$ cat src/rtl/vliw_pkg.sv
// Shared lane/register-file geometry and the write-request record for the
// VLIW writeback stage.
package vliw_pkg;

  localparam int NLANE = 4;   // lanes and register-file write ports
  localparam int REG_W = 7;   // register address width (int + float file)
  localparam int XLEN  = 32;  // data width

  typedef struct packed {
    logic             valid;
    logic [REG_W-1:0] rd;
    logic [XLEN-1:0]  data;
  } wb_req_t;

  // One-hot of the lowest set bit; used to pick the lowest-index free port.
  function automatic logic [NLANE-1:0] lowest_one(input logic [NLANE-1:0] v);
    return v & (~v + NLANE'(1));
  endfunction

endpackage

$ cat src/rtl/wb_pend_fifo.sv
// Pending late-result FIFO. Every entry carries a valid bit that a live lane
// write to the same rd clears, so older late results never overwrite newer
// lane results. The head is reported with this cycle's squash already applied.
// Optional macro WB_PERF_CNT_EN adds kill_cnt (entries squashed this cycle).
module wb_pend_fifo
  import vliw_pkg::*;
#(
  parameter int DEPTH = 4
) (
  input  logic                       clk,
  input  logic                       rst,
  input  logic                       push,
  input  wb_req_t                    push_req,
  input  logic                       pop,
  input  logic [NLANE-1:0]           kill_en,
  input  logic [NLANE*REG_W-1:0]     kill_rd,
  output wb_req_t                    head,
  output logic [$clog2(DEPTH):0]     count
`ifdef WB_PERF_CNT_EN
  ,
  output logic [$clog2(DEPTH+1)-1:0] kill_cnt
`endif
);
  localparam int AW = $clog2(DEPTH);
  localparam logic [AW:0] PTR_ONE = (AW+1)'(1);

  wb_req_t        mem [DEPTH];
  logic [AW:0]    wr_ptr, rd_ptr;
  logic [DEPTH-1:0] hit;
  logic [AW-1:0]  offs;

  assign count = wr_ptr - rd_ptr;

  // Flag occupied, still-valid entries whose rd a live lane writes this cycle.
  always_comb begin
    // NOTE: every combinational output gets a default first so no path can infer a latch.
    hit  = '0;
    offs = '0;
    for (int k = 0; k < DEPTH; k++) begin
      offs = AW'(k) - rd_ptr[AW-1:0];
      if (({1'b0, offs} < count) && mem[k].valid) begin
        for (int i = 0; i < NLANE; i++) begin
          if (kill_en[i] && (kill_rd[i*REG_W +: REG_W] == mem[k].rd)) hit[k] = 1'b1;
        end
      end
    end
  end

  // Head entry, tested against this cycle's lane writes before it may pop.
  always_comb begin
    head       = mem[rd_ptr[AW-1:0]];
    head.valid = head.valid & ~hit[rd_ptr[AW-1:0]];
  end

`ifdef WB_PERF_CNT_EN
  // Number of entries squashed this cycle.
  always_comb begin
    kill_cnt = '0;
    for (int k = 0; k < DEPTH; k++) kill_cnt = kill_cnt + ($clog2(DEPTH+1))'(hit[k]);
  end
`endif

  // Read/write pointers; one extra bit distinguishes full from empty.
  always_ff @(posedge clk) begin
    // NOTE: sequential state uses non-blocking assignments so all flops update together.
    if (rst) begin
      wr_ptr <= '0;
      rd_ptr <= '0;
    end else begin
      if (push) wr_ptr <= wr_ptr + PTR_ONE;
      if (pop)  rd_ptr <= rd_ptr + PTR_ONE;
    end
  end

  // Entry storage: squash clears valid bits, push writes the tail slot.
  always_ff @(posedge clk) begin
    // NOTE: storage is not reset; occupancy comes from the pointers, so stale entries are never seen.
    for (int k = 0; k < DEPTH; k++) begin
      if (hit[k]) mem[k].valid <= 1'b0;
    end
    if (push) mem[wr_ptr[AW-1:0]] <= push_req;
  end

endmodule

$ cat src/rtl/wb_port_scheduler.sv
// Writeback port scheduler for the 4-lane VLIW core. Each lane owns one
// register-file write port; late (load/long-latency) results borrow a port
// left free by a bubble or a duplicate-rd loser, or wait in a pending FIFO.
// All write-port outputs are registered (1-cycle latency).
// Optional macro WB_PERF_CNT_EN adds perf_pend_cycles and perf_squash.
module wb_port_scheduler
  import vliw_pkg::*;
#(
  parameter int PEND_DEPTH = 4
) (
  input  logic                   clk,
  input  logic                   rst,
  input  logic                   stall,
  input  logic [NLANE-1:0]       lane_valid,
  input  logic [NLANE*REG_W-1:0] lane_rd,
  input  logic [NLANE*XLEN-1:0]  lane_data,
  input  logic                   ld_valid,
  input  logic [REG_W-1:0]       ld_rd,
  input  logic [XLEN-1:0]        ld_data,
  output logic                   ld_ready,
  output logic [NLANE-1:0]       wp_en,
  output logic [NLANE*REG_W-1:0] wp_addr,
  output logic [NLANE*XLEN-1:0]  wp_data,
  output logic                   pend_stall
`ifdef WB_PERF_CNT_EN
  ,
  output logic [31:0]            perf_pend_cycles,
  output logic [31:0]            perf_squash
`endif
);
  localparam int CW = $clog2(PEND_DEPTH) + 1;

  logic [REG_W-1:0]       rd_a [NLANE];
  logic [NLANE-1:0]       live, win, late_sel;
  logic                   ld_fire, ld_kill, ld_keep, direct, push, pop, late_we, fifo_busy;
  logic [REG_W-1:0]       late_rd;
  logic [XLEN-1:0]        late_data;
  wb_req_t                head, push_req;
  logic [CW-1:0]          count;
  logic [NLANE-1:0]       en_d;
  logic [NLANE*REG_W-1:0] addr_d;
  logic [NLANE*XLEN-1:0]  data_d;

  assign ld_ready   = count < CW'(PEND_DEPTH);
  assign pend_stall = count >= CW'(PEND_DEPTH - 1);
  assign push_req   = '{valid: 1'b1, rd: ld_rd, data: ld_data};

`ifdef WB_PERF_CNT_EN
  logic [$clog2(PEND_DEPTH+1)-1:0] kill_cnt;
`endif

  wb_pend_fifo #(.DEPTH(PEND_DEPTH)) u_pend (
    .clk      (clk),
    .rst      (rst),
    .push     (push),
    .push_req (push_req),
    .pop      (pop),
    .kill_en  (live),
    .kill_rd  (lane_rd),
    .head     (head),
    .count    (count)
`ifdef WB_PERF_CNT_EN
    ,
    .kill_cnt (kill_cnt)
`endif
  );

  // Lane writes are live unless stalled, invalid, or aimed at x0.
  always_comb begin
    live = '0;
    for (int i = 0; i < NLANE; i++) begin
      rd_a[i] = lane_rd[i*REG_W +: REG_W];
      live[i] = lane_valid[i] & ~stall & (rd_a[i] != '0);
    end
  end

  // Duplicate rd resolution: a higher live lane with the same rd wins.
  always_comb begin
    win = live;
    for (int i = 0; i < NLANE; i++) begin
      for (int j = i + 1; j < NLANE; j++) begin
        if (live[j] && (rd_a[j] == rd_a[i])) win[i] = 1'b0;
      end
    end
  end

  // Late-write source selection, squash of the offered ld, push/pop control.
  always_comb begin
    ld_kill = 1'b0;
    for (int i = 0; i < NLANE; i++) begin
      if (live[i] && (rd_a[i] == ld_rd)) ld_kill = 1'b1;
    end
    ld_fire   = ld_valid & ld_ready;
    ld_keep   = ld_fire & (ld_rd != '0) & ~ld_kill;
    late_sel  = lowest_one(~win);
    fifo_busy = (count != '0);
    pop       = fifo_busy & (~head.valid | (|late_sel));
    direct    = ~fifo_busy & ld_keep & (|late_sel);
    push      = ld_keep & ~direct;
    late_we   = (fifo_busy & head.valid & (|late_sel)) | direct;
    late_rd   = fifo_busy ? head.rd   : ld_rd;
    late_data = fifo_busy ? head.data : ld_data;
  end

  // Next port contents: winning lane first, otherwise the late write if selected.
  always_comb begin
    en_d   = '0;
    addr_d = '0;
    data_d = '0;
    for (int i = 0; i < NLANE; i++) begin
      if (win[i]) begin
        en_d[i]                  = 1'b1;
        addr_d[i*REG_W +: REG_W] = rd_a[i];
        data_d[i*XLEN +: XLEN]   = lane_data[i*XLEN +: XLEN];
      end else if (late_we && late_sel[i]) begin
        en_d[i]                  = 1'b1;
        addr_d[i*REG_W +: REG_W] = late_rd;
        data_d[i*XLEN +: XLEN]   = late_data;
      end
    end
  end

  // Registered write-port outputs.
  always_ff @(posedge clk) begin
    if (rst) begin
      wp_en   <= '0;
      wp_addr <= '0;
      wp_data <= '0;
    end else begin
      wp_en   <= en_d;
      wp_addr <= addr_d;
      wp_data <= data_d;
    end
  end

`ifdef WB_PERF_CNT_EN
  logic [32:0] squash_sum;
  assign squash_sum = {1'b0, perf_squash} + 33'(kill_cnt)
                    + 33'(ld_fire & (ld_rd != '0) & ld_kill);

  // Saturating counters: cycles with pending entries, squashed late results.
  always_ff @(posedge clk) begin
    if (rst) begin
      perf_pend_cycles <= '0;
      perf_squash      <= '0;
    end else begin
      if (fifo_busy && (perf_pend_cycles != '1)) perf_pend_cycles <= perf_pend_cycles + 32'd1;
      perf_squash <= squash_sum[32] ? '1 : squash_sum[31:0];
    end
  end
`endif

endmodule

$ cat config.mk
export PLATFORM = asap7
export DESIGN_NAME = wb_port_scheduler
export DESIGN_NICKNAME = d
export VERILOG_FILES = /design/src/rtl/vliw_pkg.sv /design/src/rtl/wb_pend_fifo.sv /design/src/rtl/wb_port_scheduler.sv
export SDC_FILE = /design/constraint.sdc
export NUM_CORES = 1
export LEC_CHECK = 0
export BUFFER_PORTS_ARGS = -buffer_cell BUFx4_ASAP7_75t_R
export CAP_MARGIN = 10
export CORE_MARGIN = 1
export CORE_UTILIZATION = 61
export CORNER = WC
export DETAILED_ROUTE_END_ITERATION = 8
export PLACE_DENSITY = 0.93
export SYNTH_ARGS = -nofsm -noshare
export SYNTH_HDL_FRONTEND = slang
export SYNTH_SLANG_ARGS = --single-unit
$ cat constraint.sdc
# times in ps, capacitances in fF
create_clock -name clk -period 1996 [get_ports clk]
set_clock_uncertainty 15 [all_clocks]
set_input_delay 399.2 -clock clk [delete_from_list [all_inputs] [get_ports clk]]
set_output_delay 399.2 -clock clk [all_outputs]
set_load 2 [all_outputs]
$ cat asap7_excerpts/config.mk
# Excerpt of asap7/config.mk
# The design's config.mk overrides what is set with ?=.
export DONT_USE_CELLS          = *x1p*_ASAP7* *xp*_ASAP7*
export DONT_USE_CELLS          += SDF* ICG*
export IO_PLACER_H             ?= M4
export IO_PLACER_V             ?= M5
export MIN_ROUTING_LAYER       ?= M2
export MIN_CLK_ROUTING_LAYER   ?= M4
export MAX_ROUTING_LAYER       ?= M7
$ cat asap7_excerpts/tech.lef
# Excerpt of asap7/lef/asap7_tech_1x_201209.lef
LAYER M1
  TYPE ROUTING ;
  DIRECTION VERTICAL ;
  PITCH 0.036 ;
  WIDTH 0.018 ;
END M1
LAYER M2
  TYPE ROUTING ;
  DIRECTION HORIZONTAL ;
  WIDTH 0.018 ;
  PITCH 0.045 0.036 ;
END M2
LAYER M3
  TYPE ROUTING ;
  DIRECTION VERTICAL ;
  PITCH 0.036 ;
  WIDTH 0.018 ;
END M3
LAYER M4
  TYPE ROUTING ;
  DIRECTION HORIZONTAL ;
  PITCH 0.048 ;
  WIDTH 0.024 ;
END M4
LAYER M5
  TYPE ROUTING ;
  DIRECTION VERTICAL ;
  PITCH 0.048 ;
  WIDTH 0.024 ;
END M5
LAYER M6
  TYPE ROUTING ;
  DIRECTION HORIZONTAL ;
  PITCH 0.064 ;
  WIDTH 0.032 ;
END M6
LAYER M7
  TYPE ROUTING ;
  DIRECTION VERTICAL ;
  PITCH 0.064 ;
  WIDTH 0.032 ;
  TYPE ROUTING ;
  DIRECTION VERTICAL ;
END M7
# Excerpt of asap7/lef/asap7sc7p5t_28_R_1x_220121a.lef
SITE asap7sc7p5t
  CLASS CORE ;
  SIZE 0.054 BY 0.270 ;
END asap7sc7p5t
$ cat asap7_excerpts/setRC.tcl
# Excerpt of asap7/setRC.tcl
# Resistance in kohm and capacitance in fF, per um of wire. Final timing uses extracted values instead.
set_layer_rc -layer M2 -resistance 4.62311E-02 -capacitance 1.84542E-01
set_layer_rc -layer M3 -resistance 3.63251E-02 -capacitance 1.53955E-01
set_layer_rc -layer M4 -resistance 2.03083E-02 -capacitance 1.89434E-01
set_layer_rc -layer M5 -resistance 1.93005E-02 -capacitance 1.71593E-01
set_layer_rc -layer M6 -resistance 1.18619E-02 -capacitance 1.76146E-01
set_layer_rc -layer M7 -resistance 1.25311E-02 -capacitance 1.47030E-01
set_wire_rc -signal -resistance 3.23151E-02 -capacitance 1.73323E-01
set_wire_rc -clock -resistance 5.13971E-02 -capacitance 1.44549E-01
$ cat asap7_excerpts/cells.lib
/* Parts of the Liberty data used for synthesis and timing (excerpt, values as in the source). It
   holds, for a selection of cell families, the type with the most total area after synthesis of the
   first run. Some cells of the worst setup path after layout of the first run are included. Delay
   tables are given for some arcs of that path, cut to the rows and columns near its slews and
   loads. Units and nominal conditions, the same in each file, are given once. Everything else is
   left out. */
/* asap7/lib/NLDM/asap7sc7p5t_AO_RVT_SS_nldm_211120.lib.gz */
library (asap7sc7p5t_AO_RVT_SS_nldm_211120) {
  delay_model : table_lookup;
  capacitive_load_unit (1,ff);
  leakage_power_unit : "1pW";
  time_unit : "1ps";
  voltage_unit : "1V";
  nom_temperature : 100;
  nom_voltage : 0.63;
  operating_conditions (PVT_0P63V_100C) {
    process : 1;
    temperature : 100;
    voltage : 0.63;
  }
  lu_table_template (delay_template_7x7_x1) {
    variable_1 : input_net_transition;
    variable_2 : total_output_net_capacitance;
  }
  cell (AO211x2_ASAP7_75t_R) {
    area : 0.23328;
    pin (Y) {
      direction : output;
      function : "(A1 * A2) + (B) + (C)";
      max_capacitance : 92.16;
      timing () {
        related_pin : "A2";
        timing_sense : positive_unate;
        timing_type : combinational;
        cell_fall (delay_template_7x7_x1) {
          index_1 ("40, 80");
          index_2 ("23.04, 46.08");
          values ( \
            "101.01, 156.979", \
            "106.988, 162.958" \
          );
        }
      }
    }
    pin (A1) {
      direction : input;
      capacitance : 0.843544;
      rise_capacitance : 0.834482;
      fall_capacitance : 0.843544;
    }
    pin (A2) {
      direction : input;
      capacitance : 0.793978;
      rise_capacitance : 0.789468;
      fall_capacitance : 0.793978;
    }
    pin (B) {
      direction : input;
      capacitance : 0.768002;
      rise_capacitance : 0.759513;
      fall_capacitance : 0.768002;
    }
    pin (C) {
      direction : input;
      capacitance : 0.807729;
      rise_capacitance : 0.807729;
      fall_capacitance : 0.805662;
    }
  }
}
/* asap7/lib/NLDM/asap7sc7p5t_INVBUF_RVT_SS_nldm_220122.lib.gz */
library (asap7sc7p5t_INVBUF_RVT_SS_nldm_211120) {
  lu_table_template (delay_template_7x7_x1) {
    variable_1 : input_net_transition;
    variable_2 : total_output_net_capacitance;
  }
  cell (BUFx3_ASAP7_75t_R) {
    area : 0.08748;
    pin (Y) {
      direction : output;
      function : "A";
      max_capacitance : 92.16;
      timing () {
        related_pin : "A";
        timing_sense : positive_unate;
        timing_type : combinational;
        cell_fall (delay_template_7x7_x1) {
          index_1 ("160, 320");
          index_2 ("11.52, 23.04, 46.08");
          values ( \
            "82.5057, 101.724, 138.992", \
            "102.165, 121.673, 158.937" \
          );
        }
      }
    }
    pin (A) {
      direction : input;
      capacitance : 0.587707;
      rise_capacitance : 0.587656;
      fall_capacitance : 0.587707;
    }
  }
}
/* asap7/lib/NLDM/asap7sc7p5t_OA_RVT_SS_nldm_211120.lib.gz */
library (asap7sc7p5t_OA_RVT_SS_nldm_211120) {
  cell (OA21x2_ASAP7_75t_R) {
    area : 0.10206;
    leakage_power () {
      value : 2495.68;
    }
    pin (Y) {
      direction : output;
      function : "(A1 * B) + (A2 * B)";
      max_capacitance : 92.16;
    }
    pin (A1) {
      direction : input;
      capacitance : 0.513005;
      rise_capacitance : 0.508331;
      fall_capacitance : 0.513005;
    }
    pin (A2) {
      direction : input;
      capacitance : 0.542924;
      rise_capacitance : 0.542924;
      fall_capacitance : 0.542145;
    }
    pin (B) {
      direction : input;
      capacitance : 0.531608;
      rise_capacitance : 0.531608;
      fall_capacitance : 0.525547;
    }
  }
}
/* asap7/lib/NLDM/asap7sc7p5t_SEQ_RVT_SS_nldm_220123.lib */
library (asap7sc7p5t_SEQ_RVT_SS_nldm_220123) {
  cell (DFFHQNx1_ASAP7_75t_R) {
    area : 0.2916;
    leakage_power () {
      value : 3148.24;
    }
    pin (QN) {
      direction : output;
      function : "IQN";
      max_capacitance : 46.08;
    }
    pin (CLK) {
      direction : input;
      capacitance : 0.446638;
      rise_capacitance : 0.446567;
      fall_capacitance : 0.446638;
    }
    pin (D) {
      direction : input;
      capacitance : 0.524726;
      rise_capacitance : 0.524726;
      fall_capacitance : 0.518657;
    }
    ff (IQN,IQNN) {
      clocked_on : "CLK";
      next_state : "!D";
    }
  }
}
/* asap7/lib/NLDM/asap7sc7p5t_SIMPLE_RVT_SS_nldm_211120.lib.gz */
library (asap7sc7p5t_SIMPLE_RVT_SS_nldm_211120) {
  lu_table_template (delay_template_7x7_x1) {
    variable_1 : input_net_transition;
    variable_2 : total_output_net_capacitance;
  }
  cell (AND5x1_ASAP7_75t_R) {
    area : 0.11664;
    pin (Y) {
      direction : output;
      function : "(A * B * C * D * E)";
      max_capacitance : 368.64;
      timing () {
        related_pin : "A";
        timing_sense : positive_unate;
        timing_type : combinational;
        cell_fall (delay_template_7x7_x1) {
          index_1 ("80, 160, 320");
          index_2 ("5.76, 11.52");
          values ( \
            "75.8898, 103.866", \
            "90.1849, 118.317", \
            "108.86, 137.099" \
          );
        }
      }
    }
    pin (A) {
      direction : input;
      capacitance : 0.481024;
      rise_capacitance : 0.479277;
      fall_capacitance : 0.481024;
    }
    pin (B) {
      direction : input;
      capacitance : 0.433086;
      rise_capacitance : 0.433086;
      fall_capacitance : 0.423627;
    }
    pin (C) {
      direction : input;
      capacitance : 0.431762;
      rise_capacitance : 0.431762;
      fall_capacitance : 0.420615;
    }
    pin (D) {
      direction : input;
      capacitance : 0.431474;
      rise_capacitance : 0.431474;
      fall_capacitance : 0.420947;
    }
    pin (E) {
      direction : input;
      capacitance : 0.469494;
      rise_capacitance : 0.469494;
      fall_capacitance : 0.456673;
    }
  }
  cell (NAND2x1_ASAP7_75t_R) {
    area : 0.08748;
    leakage_power () {
      value : 1019.9;
    }
    pin (Y) {
      direction : output;
      function : "(!A) + (!B)";
      max_capacitance : 46.08;
    }
    pin (A) {
      direction : input;
      capacitance : 0.924899;
      rise_capacitance : 0.924899;
      fall_capacitance : 0.89242;
    }
    pin (B) {
      direction : input;
      capacitance : 0.924444;
      rise_capacitance : 0.924352;
      fall_capacitance : 0.924444;
    }
  }
  cell (OR4x1_ASAP7_75t_R) {
    area : 0.10206;
    pin (Y) {
      direction : output;
      function : "(A) + (B) + (C) + (D)";
      max_capacitance : 46.08;
      timing () {
        related_pin : "D";
        timing_sense : positive_unate;
        timing_type : combinational;
        cell_fall (delay_template_7x7_x1) {
          index_1 ("40, 80");
          index_2 ("0.72, 1.44, 2.88");
          values ( \
            "62.8918, 69.2171, 79.3043", \
            "68.3739, 74.7798, 84.9038" \
          );
        }
      }
    }
    pin (A) {
      direction : input;
      capacitance : 0.553988;
      rise_capacitance : 0.553988;
      fall_capacitance : 0.55117;
    }
    pin (B) {
      direction : input;
      capacitance : 0.50988;
      rise_capacitance : 0.503481;
      fall_capacitance : 0.50988;
    }
    pin (C) {
      direction : input;
      capacitance : 0.505853;
      rise_capacitance : 0.497947;
      fall_capacitance : 0.505853;
    }
    pin (D) {
      direction : input;
      capacitance : 0.524946;
      rise_capacitance : 0.515291;
      fall_capacitance : 0.524946;
    }
  }
  cell (XOR2x2_ASAP7_75t_R) {
    area : 0.16038;
    leakage_power () {
      value : 3291.53;
    }
    pin (Y) {
      direction : output;
      function : "(A * !B) + (!A * B)";
      max_capacitance : 92.16;
    }
    pin (A) {
      direction : input;
      capacitance : 0.847255;
      rise_capacitance : 0.783507;
      fall_capacitance : 0.847255;
    }
    pin (B) {
      direction : input;
      capacitance : 0.901156;
      rise_capacitance : 0.901156;
      fall_capacitance : 0.893152;
    }
  }
}
======== The excerpt's cells in the synthesized netlist of the first run ========
cells by type
  library cell      count  area (um^2)
  DFFHQNx1          328    95.645
  NAND2x1           247    21.608
  OA21x2            198    20.208
  XOR2x2            116    18.604
  BUFx3             46     4.024
  AND5x1            11     1.283
  AO211x2           4      0.933
  OR4x1             7      0.714
  other types (31)  883    84.783
  total             1840   247.802

======== Slew, load and delay along the final worst setup path of the first run ========
Extracted parasitics: loads include the wires, and delays are computed at the effective capacitance, not at the whole load.
start of the path
  kind .................................... input-to-reg
  arrival at the input port ............... 399.2 ps
arcs
  library cell  arc      edge in and out  input wire delay (ps)  input slew (ps)  fanout  output load (fF)  cell delay (ps)
  BUFx4         A to Y   fall to fall     0.1                    0.2              10      10.64             50.0
  OR4x1         D to Y   fall to fall     2.7                    43.6             1       0.52              61.6
  OA211x2       A1 to Y  fall to fall     0.0                    20.0             29      19.52             101.8
  AND5x1        A to Y   fall to fall     2.0                    121.2            1       1.16              60.8
  OR4x1         A to Y   fall to fall     0.1                    19.9             6       6.19              87.1
  OR3x1         A to Y   fall to fall     1.0                    79.1             7       6.47              91.8
  AO211x2       A2 to Y  fall to fall     1.4                    78.9             33      29.09             117.0
  BUFx3         A to Y   fall to fall     8.4                    168.6            48      41.68             121.2
  NAND2x1       B to Y   fall to rise     21.8                   177.7            1       0.89              45.9
  OA21x2        B to Y   rise to rise     0.1                    53.4             1       0.77              40.2
at the end point
  data arrival time ....................... 1214.5 ps
  data required time ...................... 2095.2 ps
  slack ................................... 880.7 ps

==> run summary, run 1 <==
status: completed
gpl congestion: 0.653
Crit Path Class: in -> reg
number of port buffers: 364
# H-tree levels: 2
ANT cells: 0
Data required, critical path: 2095 ps
sequential share of power: 36.0%
CTS buffer count: 38
Worst slew margin: 6.30%
clock share of power: 15.0%
Num Clock Sinks: 328
Seq/Total Area, Yosys: 38.6%
DR iter-0 viols: 373
Clock Latency Late Sink: 145 ps
max_cap viols: 0
share of post-route cells with drive strength above 1: 47.7%
worst hold slack: 64.3 ps
mean area per synthesized cell: 0.135 um^2
total grt overflow: 0
initial core utilization: 61.7%
layout overhead on the synthesized area: 14.0%
post-cts sizing count: 0
Place WS: 761 ps
WL M3: 2840 um
Int Pwr: 0.503 mW
CTS max path bufs: 3
NetSw: 0.269 mW
final wirelength: 6270 um
asr flop ratio synth: 0%
fin crit period: 1115 ps
Slew @ Worst Pin: 300 ps
net count after synthesis: 2,045
RSZ-0062 raised after global routing: false
Clock transition at path regs: 23 ps
post-route ant nets: 0
Warnings, synthesis: 1
final instance area: 282 um^2
total power: 0.776 mW
Lkg Pwr: 3580 nW
die height: 22.2 um
WL per Instance: 2.80 um
FMAX: 0.897 GHz
Die W: 22.2 um
crit path launch type: input port
vias in the first global route: 16,200
net switching fraction of the power: 34.7%
full die area: 491 um^2
drt pass-1 iters: 4
setup fix buffers added after clock tree synthesis: 0
final hold vios: 0
Post-Synthesis Cells: 1,840
first-pass GRT wire length: 9210 um
CTS tree: built
pin count of the biggest net entering global routing: 87
largest fanout on the critical path: 48
num rows: 74
HPWL Detailed: 4610 um
Slew Limit Fails: 0
sum of routed wire segments on M2: 1980 um
Worst Hold Path Cells: 1
R2R depth: 9
Hold Path Class: reg -> reg
Core ar.: 401 um^2
Worst Setup End Kind: register
PwrDens: 2750 mW/mm^2
Yosys reg bits: 328
synthesized area: 248 um^2
Post-layout nets: 2,272
Final WS setup: 881 ps
Area after DPL: 273 um^2
Final setup viols: 0
detailed-route via count: 18,100
DR vias/cell: 8.06
ys flop type: DFFHQNx1
post-synth cell types: 39
VDD IR max: 0.00143 V
root buf cell: BUFx4
overall global routing resource usage: 15.0%
Comb power frac: 48.9%
Worst Path Arrival: 1214 ps
M4 WL post-DR: 1160 um
setup_tns: 0 ps
Final period util: 55.9%
cts hold-fix bufs: 0
Post-route DRC: 0
io pins: 365
cells by family (layout without fill, tap and decap cells):
logic type               Yosys count  after routing  synth area share, %
AO/OA/AOI/OAI                    476            476                 22.8
XOR/XNOR                         188            188                 12.2
adder cells (fa/ha/maj)            2              2                0.165
buffers and inverters            447            699                 11.5
flip-flops                       328            328                 38.6
AND/OR/NAND/NOR                  399            399                 14.8
layout make-up:
class	count	area, um^2
timing repair buffer	380	38.5
multi-input combinational	1065	124
inverter	254	11.1
fill	1567	119
sequential	328	95.7
clock buffer	63	8.91
clock inverter	2	0.190
tap	148	4.32
cells in the mapped netlist, types with 5 or more instances:
master / number / share of area, %
AND2x2: 7 / 0.25
AND3x1: 22 / 0.78
AND4x1: 30 / 1.2
AND5x1: 11 / 0.52
AO21x1: 9 / 0.32
AO22x1: 89 / 4.7
AO22x2: 50 / 2.9
AO32x1: 20 / 0.94
AO33x2: 6 / 0.35
BUFx2: 112 / 3.3
BUFx3: 46 / 1.6
BUFx4f: 6 / 0.28
BUFx6f: 27 / 1.6
DFFHQNx1: 328 / 39
INVx1: 254 / 4.5
NAND2x1: 247 / 8.7
NAND3x1: 7 / 0.45
NOR2x1: 6 / 0.21
OA211x2: 86 / 4.0
OA21x2: 198 / 8.2
OR2x2: 5 / 0.18
OR3x1: 52 / 1.8
OR4x1: 7 / 0.29
XNOR2x2: 72 / 4.7
XOR2x2: 116 / 7.5
metal layers:
metal | vias up | part of all wire, % | track usage, %
M1 | 6515 | - | -
M5 | 4 | 4.6 | 4.38
M7 | - | 0.048 | 0
M2 | 9558 | 32 | 33.5
M6 | 2 | 0 | 0
M4 | 271 | 18 | 6.44
M3 | 1705 | 45 | 29.2
power groups by stage:
stage	registers, mW	logic (mW)	clock network (mW)
after floorplan	0.263	0.328	0
after global placement	0.283	0.367	0
after detailed placement	0.284	0.373	0
after CTS	0.279	0.375	0.116
after global routing	0.282	0.392	0.121
final	0.280	0.380	0.116
stage by stage:
| step | cells | utilization [%] |
|---|---|---|
| floorplan | 1840 | - |
| global placement | 2175 | 68.1 |
| detailed placement | 2175 | 68.1 |
| CTS | 2240 | 70.4 |
| global route | 2240 | 70.4 |
| finish | 2240 | 70.4 |
critical path: stages:
cell     delay [ps]
BUFx4            50
OR4x1            62
OA211x2         102
AND5x1           61
OR4x1            87
OR3x1            92
AO211x2         117
BUFx3           121
NAND2x1          46
OA21x2           40
worst paths after layout:
path	from	to	slack, ps
worst max-delay path	lane_rd[25]	u_pend.mem[3][33]	881
worst min-delay path	u_pend.mem[2][39]	u_pend.mem[2][39]	64
worst max register to register	u_pend.rd_ptr[0]	wp_data[108]	1034
worst min register to register	u_pend.mem[2][39]	u_pend.mem[2][39]	64
cell usage in the layout, fill, tap and decap left out, drive strengths merged, types with 5 or more instances in the layout:
cell and instances:
AND2 7, AND3 23, AND4 30, AND5 12, AO21 9, AO22 139
AO32 20, AO33 6, BUF 443, DFFHQN 328, INV 256, NAND2 247
NAND3 7, NOR2 6, OA21 198, OA211 86, OR2 5, OR3 52
OR4 7, XNOR2 72, XOR2 116
state kept, by name, summed over array words and instances (netlist names), named ones only:
| name | count |
|---|---|
| u_pend.mem | 160 |
| wp_data | 128 |
| wp_addr | 28 |
| wp_en | 4 |
| u_pend.rd_ptr | 3 |
| u_pend.wr_ptr | 3 |
Power figures use the tool's default switching activity.
==> inputs of run 2 (changes only) <==
--- a/config.mk
+++ b/config.mk
@@ -8,10 +8,10 @@
 export BUFFER_PORTS_ARGS = -buffer_cell BUFx4_ASAP7_75t_R
 export CAP_MARGIN = 10
 export CORE_MARGIN = 1
-export CORE_UTILIZATION = 61
+export CORE_UTILIZATION = 51
 export CORNER = WC
 export DETAILED_ROUTE_END_ITERATION = 8
-export PLACE_DENSITY = 0.93
+export PLACE_DENSITY = 0.84
 export SYNTH_ARGS = -nofsm -noshare
 export SYNTH_HDL_FRONTEND = slang
 export SYNTH_SLANG_ARGS = --single-unit
==> constraint.sdc (replaced) <==
# times in ps, capacitances in fF
create_clock -name clk -period 950 [get_ports clk]
set_clock_uncertainty 15 [all_clocks]
set_input_delay 190 -clock clk [delete_from_list [all_inputs] [get_ports clk]]
set_output_delay 190 -clock clk [all_outputs]
set_load 2 [all_outputs]
==> run 2 against run 1 <==
Net effect:
- critical path depth up 1
- sequential power rose by 110%
- cell count is 0.27% lower
- worst hold slack better by 0.59 ps
- count of clock-buffer cells in the layout down 33
- wire length rose by 0.67%
- sequential cell count unchanged
- largest cell class unchanged
==> run summary, run 2 (synthesis results as in run 1) <==
fillers: 2,086 (was 1,567)
Cell Count, Final, Fillers Out: 2,234 (was 2,240)
CTS max path bufs: 3 (unchanged)
PwrDens: 5690 mW/mm^2 (was 2750 mW/mm^2)
R2R depth: 11 (was 9)
GR Util M4: 5.82% (was 6.44%)
max_cap viols: 0 (unchanged)
final instance area: 283 um^2 (was 282 um^2)
vias in the first global route: 15,400 (was 16,200)
final hold vios: 0 (unchanged)
Reg2Reg Launch Point: u_pend.rd_ptr[0] (unchanged)
detailed-route via count: 17,600 (was 18,100)
DR iter-0 viols: 432 (was 373)
Worst Hold Path Cells: 1 (unchanged)
total grt overflow: 0 (unchanged)
ANT cells: 0 (unchanged)
share of post-route cells with drive strength above 1: 47.2% (was 47.7%)
Worst slew margin: 13.0% (was 6.30%)
Worst Path Arrival: 965 ps (was 1214 ps)
DR vias/cell: 7.87 (was 8.06)
full die area: 578 um^2 (was 491 um^2)
CTS tree: built (unchanged)
HPWL Detailed: 4750 um (was 4610 um)
cts hold-fix bufs: 0 (unchanged)
cell count after placement: 2,202 (was 2,175)
overall global routing resource usage: 12.6% (was 15.0%)
WL per Instance: 2.82 um (was 2.80 um)
total power: 1.61 mW (was 0.776 mW)
M3 Track Usage GR: 23.0% (was 29.2%)
Final period util: 91.0%
Post-route DRC: 0 (unchanged)
Worst Setup End Kind: register (unchanged)
Clock Latency Late Sink: 129 ps (was 145 ps)
largest fanout on the critical path: 32 (was 48)
RSZ-0062 raised after global routing: false (unchanged)
FMAX: 1.16 GHz
number of port buffers: 364 (unchanged)
pin count of the biggest net entering global routing: 93 (was 87)
Final setup viols: 0 (unchanged)
first-pass GRT wire length: 9210 um (about the same)
VDD IR max: 0.00352 V (was 0.00143 V)
biggest regs: u_pend.mem (160), wp_data (128), wp_addr (28) (unchanged)
gpl congestion: 0.626 (was 0.653)
hold worst-path end: u_pend.mem[2][39] (unchanged)
HP Start: u_pend.mem[2][39] (unchanged)
io pins: 365 (unchanged)
most common cell after layout, fill and taps aside: BUFx4 (unchanged)
num rows: 81 (was 74)
initial core utilization: 51.6% (was 61.7%)
post-route ant nets: 0 (unchanged)
setup fix buffers added after clock tree synthesis: 0 (unchanged)
final wirelength: 6310 um (was 6270 um)
post-cts sizing count: 0 (unchanged)
Slew Limit Fails: 0 (unchanged)
Largest register FFs: 160 (unchanged)
Die W: 24.0 um (was 22.2 um)
Lkg Pwr: 3620 nW (was 3580 nW)
Reg with most FFs: u_pend.mem (unchanged)
Core ar.: 481 um^2 (was 401 um^2)
crit path launch type: register (was input port)
GRT busiest layer: M2 (unchanged)
fin crit period: 865 ps
Crit Path Class: reg -> reg (was in -> reg)
drt pass-1 iters: 4 (unchanged)
Num Clock Sinks: 328 (unchanged)
grt M2 use: 29.9% (was 33.5%)
Worst R2R Setup Slack: 85 ps (was 1034 ps)
Clock transition at path regs: 24 ps (was 23 ps)
Hold Path Class: reg -> reg (unchanged)
layout overhead on the synthesized area: 14.1% (was 14.0%)
die height: 24.0 um (was 22.2 um)
Critical R2R Capture: wp_data[115] (was wp_data[108])
status: completed (unchanged)
Post-layout nets: 2,265 (was 2,272)
root buf cell: BUFx8 (was BUFx4)
Data required, critical path: 1051 ps (was 2095 ps)
# H-tree levels: 1 (was 2)
Area after DPL: 275 um^2 (was 273 um^2)
most frequent cells in the layout: BUFx4, DFFHQNx1, INVx1 (unchanged)
setup_tns: 0 ps (unchanged)
Slew @ Worst Pin: 278 ps (was 300 ps)
CTS buffer count: 18 (was 38)
-- run 2: cell count changes in the layout (fill, tap and decap cells not counted), moves of 3 or more --
cell,before,now
BUFx4,369,364
BUFx16f,0,15
BUFx6f,0,10
BUFx3,2,5
BUFx8,34,3
BUFx4f,10,2
BUFx2,23,19
-- run 2: worst max-delay path by stage --
stage	slack [ps]	start	cells after the start	end
3_3_place_gp	98	lane_rd[25]	10	wp_data[76]
3_5_place_dp	95	lane_rd[25]	10	wp_data[76]
2_1_floorplan	172	lane_rd[24]	13	wp_addr[21]
6_report	85	u_pend.rd_ptr[0]	11	wp_data[115]
5_1_grt	60	u_pend.wr_ptr[1]	10	wp_data[119]
4_1_cts	99	u_pend.wr_ptr[1]	10	wp_data[119]
-- run 2: metrics by stage --
stage	setup slack, ps	hold slack [ps]	util [%]
4_1_cts	99.4	64.7	58.8
6_report	85.4	64.9	58.8
3_3_place_gp	97.7	61.1	57.3
3_5_place_dp	95.1	64.8	57.3
5_1_grt	59.9	67.7	58.8
2_1_floorplan	172	59.8	-
-- run 2: final cells by class --
class | instances | area [um^2] | share of cell area (%)
Clock buffer | 30 | 6.93 | 2.45
Clock inverter | 2 | 0.452 | 0.160
Inverter | 254 | 11.1 | 3.93
Multi-Input combinational cell | 1065 | 124 | 43.8
Sequential cell | 328 | 95.7 | 33.8
Tap cell | 162 | 4.72 | 1.67
Timing Repair Buffer | 393 | 40.2 | 14.2
-- run 2: report_power, final --
part	switching [mW]	internal [mW]
registers	0.0881	0.496
clock network	0.107	0.119
logic	0.367	0.430
-- run 2: routing by layer --
layer,wire length [um],up-vias
M7,0,-
M6,0,0
M5,268,2
M4,1030,213
M3,2710,1494
M2,2290,9384
M1,-,6488
-- run 2: critical path, cell delays in order (launching register included) --
cell and delay (ps):
DFFHQNx1 101, INVx1 58, NAND2x1 51, FAx1 132
AO22x1 64, AO222x2 62, AO21x1 44, OR3x1 49
AO32x1 70, AND5x2 74, BUFx5 61, AO32x1 61
==> inputs of run 3 (changes only) <==
--- a/config.mk
+++ b/config.mk
@@ -10,6 +10,7 @@
 export CORE_MARGIN = 1
 export CORE_UTILIZATION = 51
 export CORNER = WC
+export CTS_CLUSTER_DIAMETER = 20
 export DETAILED_ROUTE_END_ITERATION = 8
 export PLACE_DENSITY = 0.84
 export SYNTH_ARGS = -nofsm -noshare
==> constraint.sdc (replaced) <==
# times in ps, capacitances in fF
create_clock -name clk -period 950 [get_ports clk]
set_clock_uncertainty 15 [all_clocks]
set_input_delay 95 -clock clk [delete_from_list [all_inputs] [get_ports clk]]
set_output_delay 95 -clock clk [all_outputs]
set_load 2 [all_outputs]
==> run 3 against run 2 <==
Net effect:
- the flow now finishes with violations (negative hold slack)
- critical path depth unchanged
- register-to-register slack about the same
- wire length up 4.2%
- fmax about the same
- total power up 1.6%
- sequential power about the same
- largest cell class unchanged
==> run summary, run 3 (synthesis results as in run 1) <==
Worst Setup SP: u_pend.rd_ptr[0] (unchanged)
most common cell after layout, fill and taps aside: BUFx4 (unchanged)
Data required, critical path: 1049 ps (was 1051 ps)
Worst Path Arrival: 964 ps (was 965 ps)
Hold Path Class: in -> reg (was reg -> reg)
sequential standard cell area: 95.7 um^2 (unchanged)
FMAX: 1.16 GHz (about the same)
total power: 1.64 mW (was 1.61 mW)
Largest register FFs: 160 (unchanged)
cts hold-fix bufs: 128 (was 0)
Slew @ Worst Pin: 246 ps (was 278 ps)
post-route ant nets: 0 (unchanged)
WL M3: 2980 um (was 2710 um)
HPWL Detailed: 4660 um (was 4750 um)
setup fix buffers added after clock tree synthesis: 0 (unchanged)
CTS tree: built (unchanged)
max_cap viols: 0 (unchanged)
Final WS setup: 84.6 ps (was 85.4 ps)
gpl congestion: 0.620 (was 0.626)
CTS buffer count: 19 (was 18)
final wirelength: 6570 um (was 6310 um)
vias in the first global route: 16,500 (was 15,400)
Crit Path Class: reg -> reg (unchanged)
CTS max path bufs: 3 (unchanged)
Critical R2R Capture: wp_data[11] (was wp_data[115])
share of post-route cells with drive strength above 1: 50.4% (was 47.2%)
Clock Latency Late Sink: 131 ps (was 129 ps)
Die W: 24.0 um (unchanged)
layout overhead on the synthesized area: 18.4% (was 14.1%)
final instance area: 293 um^2 (was 283 um^2)
crit path capture: wp_data[11] (was wp_data[115])
# H-tree levels: 1 (unchanged)
Post-layout nets: 2,400 (was 2,265)
detailed-route via count: 18,500 (was 17,600)
Worst Setup End Kind: register (unchanged)
Worst R2R Setup Slack: 85 ps (about the same)
num rows: 81 (unchanged)
full die area: 578 um^2 (unchanged)
first-pass GRT wire length: 9700 um (was 9210 um)
fin crit period: 865 ps (about the same)
Lkg Pwr: 3740 nW (was 3620 nW)
Worst slew margin: 23.2% (was 13.0%)
worst hold slack: -0.387 ps (was 64.9 ps)
status: finished with violations (was completed)
ANT cells: 0 (unchanged)
failing checks: negative hold slack
fillers: 2,011 (was 2,086)
top sig layer: M5
Worst Hold Path Cells: 2 (was 1)
io pins: 365 (unchanged)
M4 WL post-DR: 1060 um (was 1030 um)
PwrDens: 5580 mW/mm^2 (was 5690 mW/mm^2)
final hold vios: 1 (was 0)
VDD IR max: 0.00428 V (was 0.00352 V)
WL per Instance: 2.77 um (was 2.82 um)
Area after DPL: 274 um^2 (was 275 um^2)
pin count of the biggest net entering global routing: 85 (was 93)
Clock transition at path regs: 30 ps (was 24 ps)
Cell Count, Final, Fillers Out: 2,370 (was 2,234)
final core occ: 61.0% (was 58.8%)
Core ar.: 481 um^2 (unchanged)
initial core utilization: 51.6% (unchanged)
total grt overflow: 0 (unchanged)
most frequent cells in the layout: BUFx4, DFFHQNx1, INVx1 (unchanged)
largest fanout on the critical path: 39 (was 32)
Num Clock Sinks: 328 (unchanged)
biggest regs: u_pend.mem (160), wp_data (128), wp_addr (28) (unchanged)
RSZ-0062 raised after global routing: false (unchanged)
root buf cell: BUFx8 (unchanged)
footprint of the multi-input gates: 124 um^2 (unchanged)
number of port buffers: 364 (unchanged)
setup_tns: 0 ps (unchanged)
Reg2Reg Launch Point: u_pend.rd_ptr[0] (unchanged)
drt pass-1 iters: 4 (unchanged)
sum of routed wire segments on M2: 2320 um (was 2290 um)
DR iter-0 viols: 377 (was 432)
post-cts sizing count: 0 (unchanged)
cell count after placement: 2,195 (was 2,202)
DR vias/cell: 7.81 (was 7.87)
Reg with most FFs: u_pend.mem (unchanged)
Final setup viols: 0 (unchanged)
crit path launch type: register (unchanged)
R2R depth: 11 (unchanged)
Place WS: 114 ps (was 95.1 ps)
Post-route DRC: 0 (unchanged)
Final period util: 91.1% (was 91.0%)
die height: 24.0 um (unchanged)
Slew Limit Fails: 0 (unchanged)
overall global routing resource usage: 13.1% (was 12.6%)
[run 3: changes by cell type in the layout (fill, tap and decap cells not counted), sizes merged]
cell / delta
BUF: +132
CKINVDC: +2
INV: +2
[run 3: power breakdown]
group          internal (mW)  switching (mW)
Sequential             0.495          0.0869
Clock                  0.129           0.116
Combinational          0.435           0.370
Total                   1.06           0.574
[run 3: how the worst min path moves through the flow]
stage                            from                end  slack, ps
finish                    ld_data[10]  u_pend.mem[0][10]       -0.4
global route               ld_data[1]   u_pend.mem[1][1]        0.1
detailed placement  u_pend.mem[2][39]  u_pend.mem[2][39]         62
CTS                       ld_data[12]  u_pend.mem[0][12]        0.2
global placement    u_pend.mem[2][39]  u_pend.mem[2][39]         61
floorplan           u_pend.mem[2][39]  u_pend.mem[2][39]         60
[run 3: layer usage]
layer | vias up | GRT usage (%)
M4 | 224 | 5.37
M7 | - | 0
M2 | 9911 | 31.1
M1 | 6759 | -
M5 | 0 | 2.69
M3 | 1607 | 25.3
M6 | 0 | 0
[run 3: critical path, cell delays in order (launching register included)]
cell      delay [ps]
DFFHQNx1         101
INVx1             56
NAND2x1           51
FAx1             128
AO22x1            66
AO222x2           61
AO21x1            43
OR3x1             47
AO32x1            70
AND3x1            39
BUFx2             86
AO22x1            72
[run 3: final cells by class]
class                           instances  area share [%]
Timing Repair Buffer                  527            16.9
Clock inverter                          6           0.452
Clock buffer                           28            2.47
Tap cell                              162            1.61
Multi-Input combinational cell       1065            42.2
Inverter                              254            3.79
Sequential cell                       328            32.6
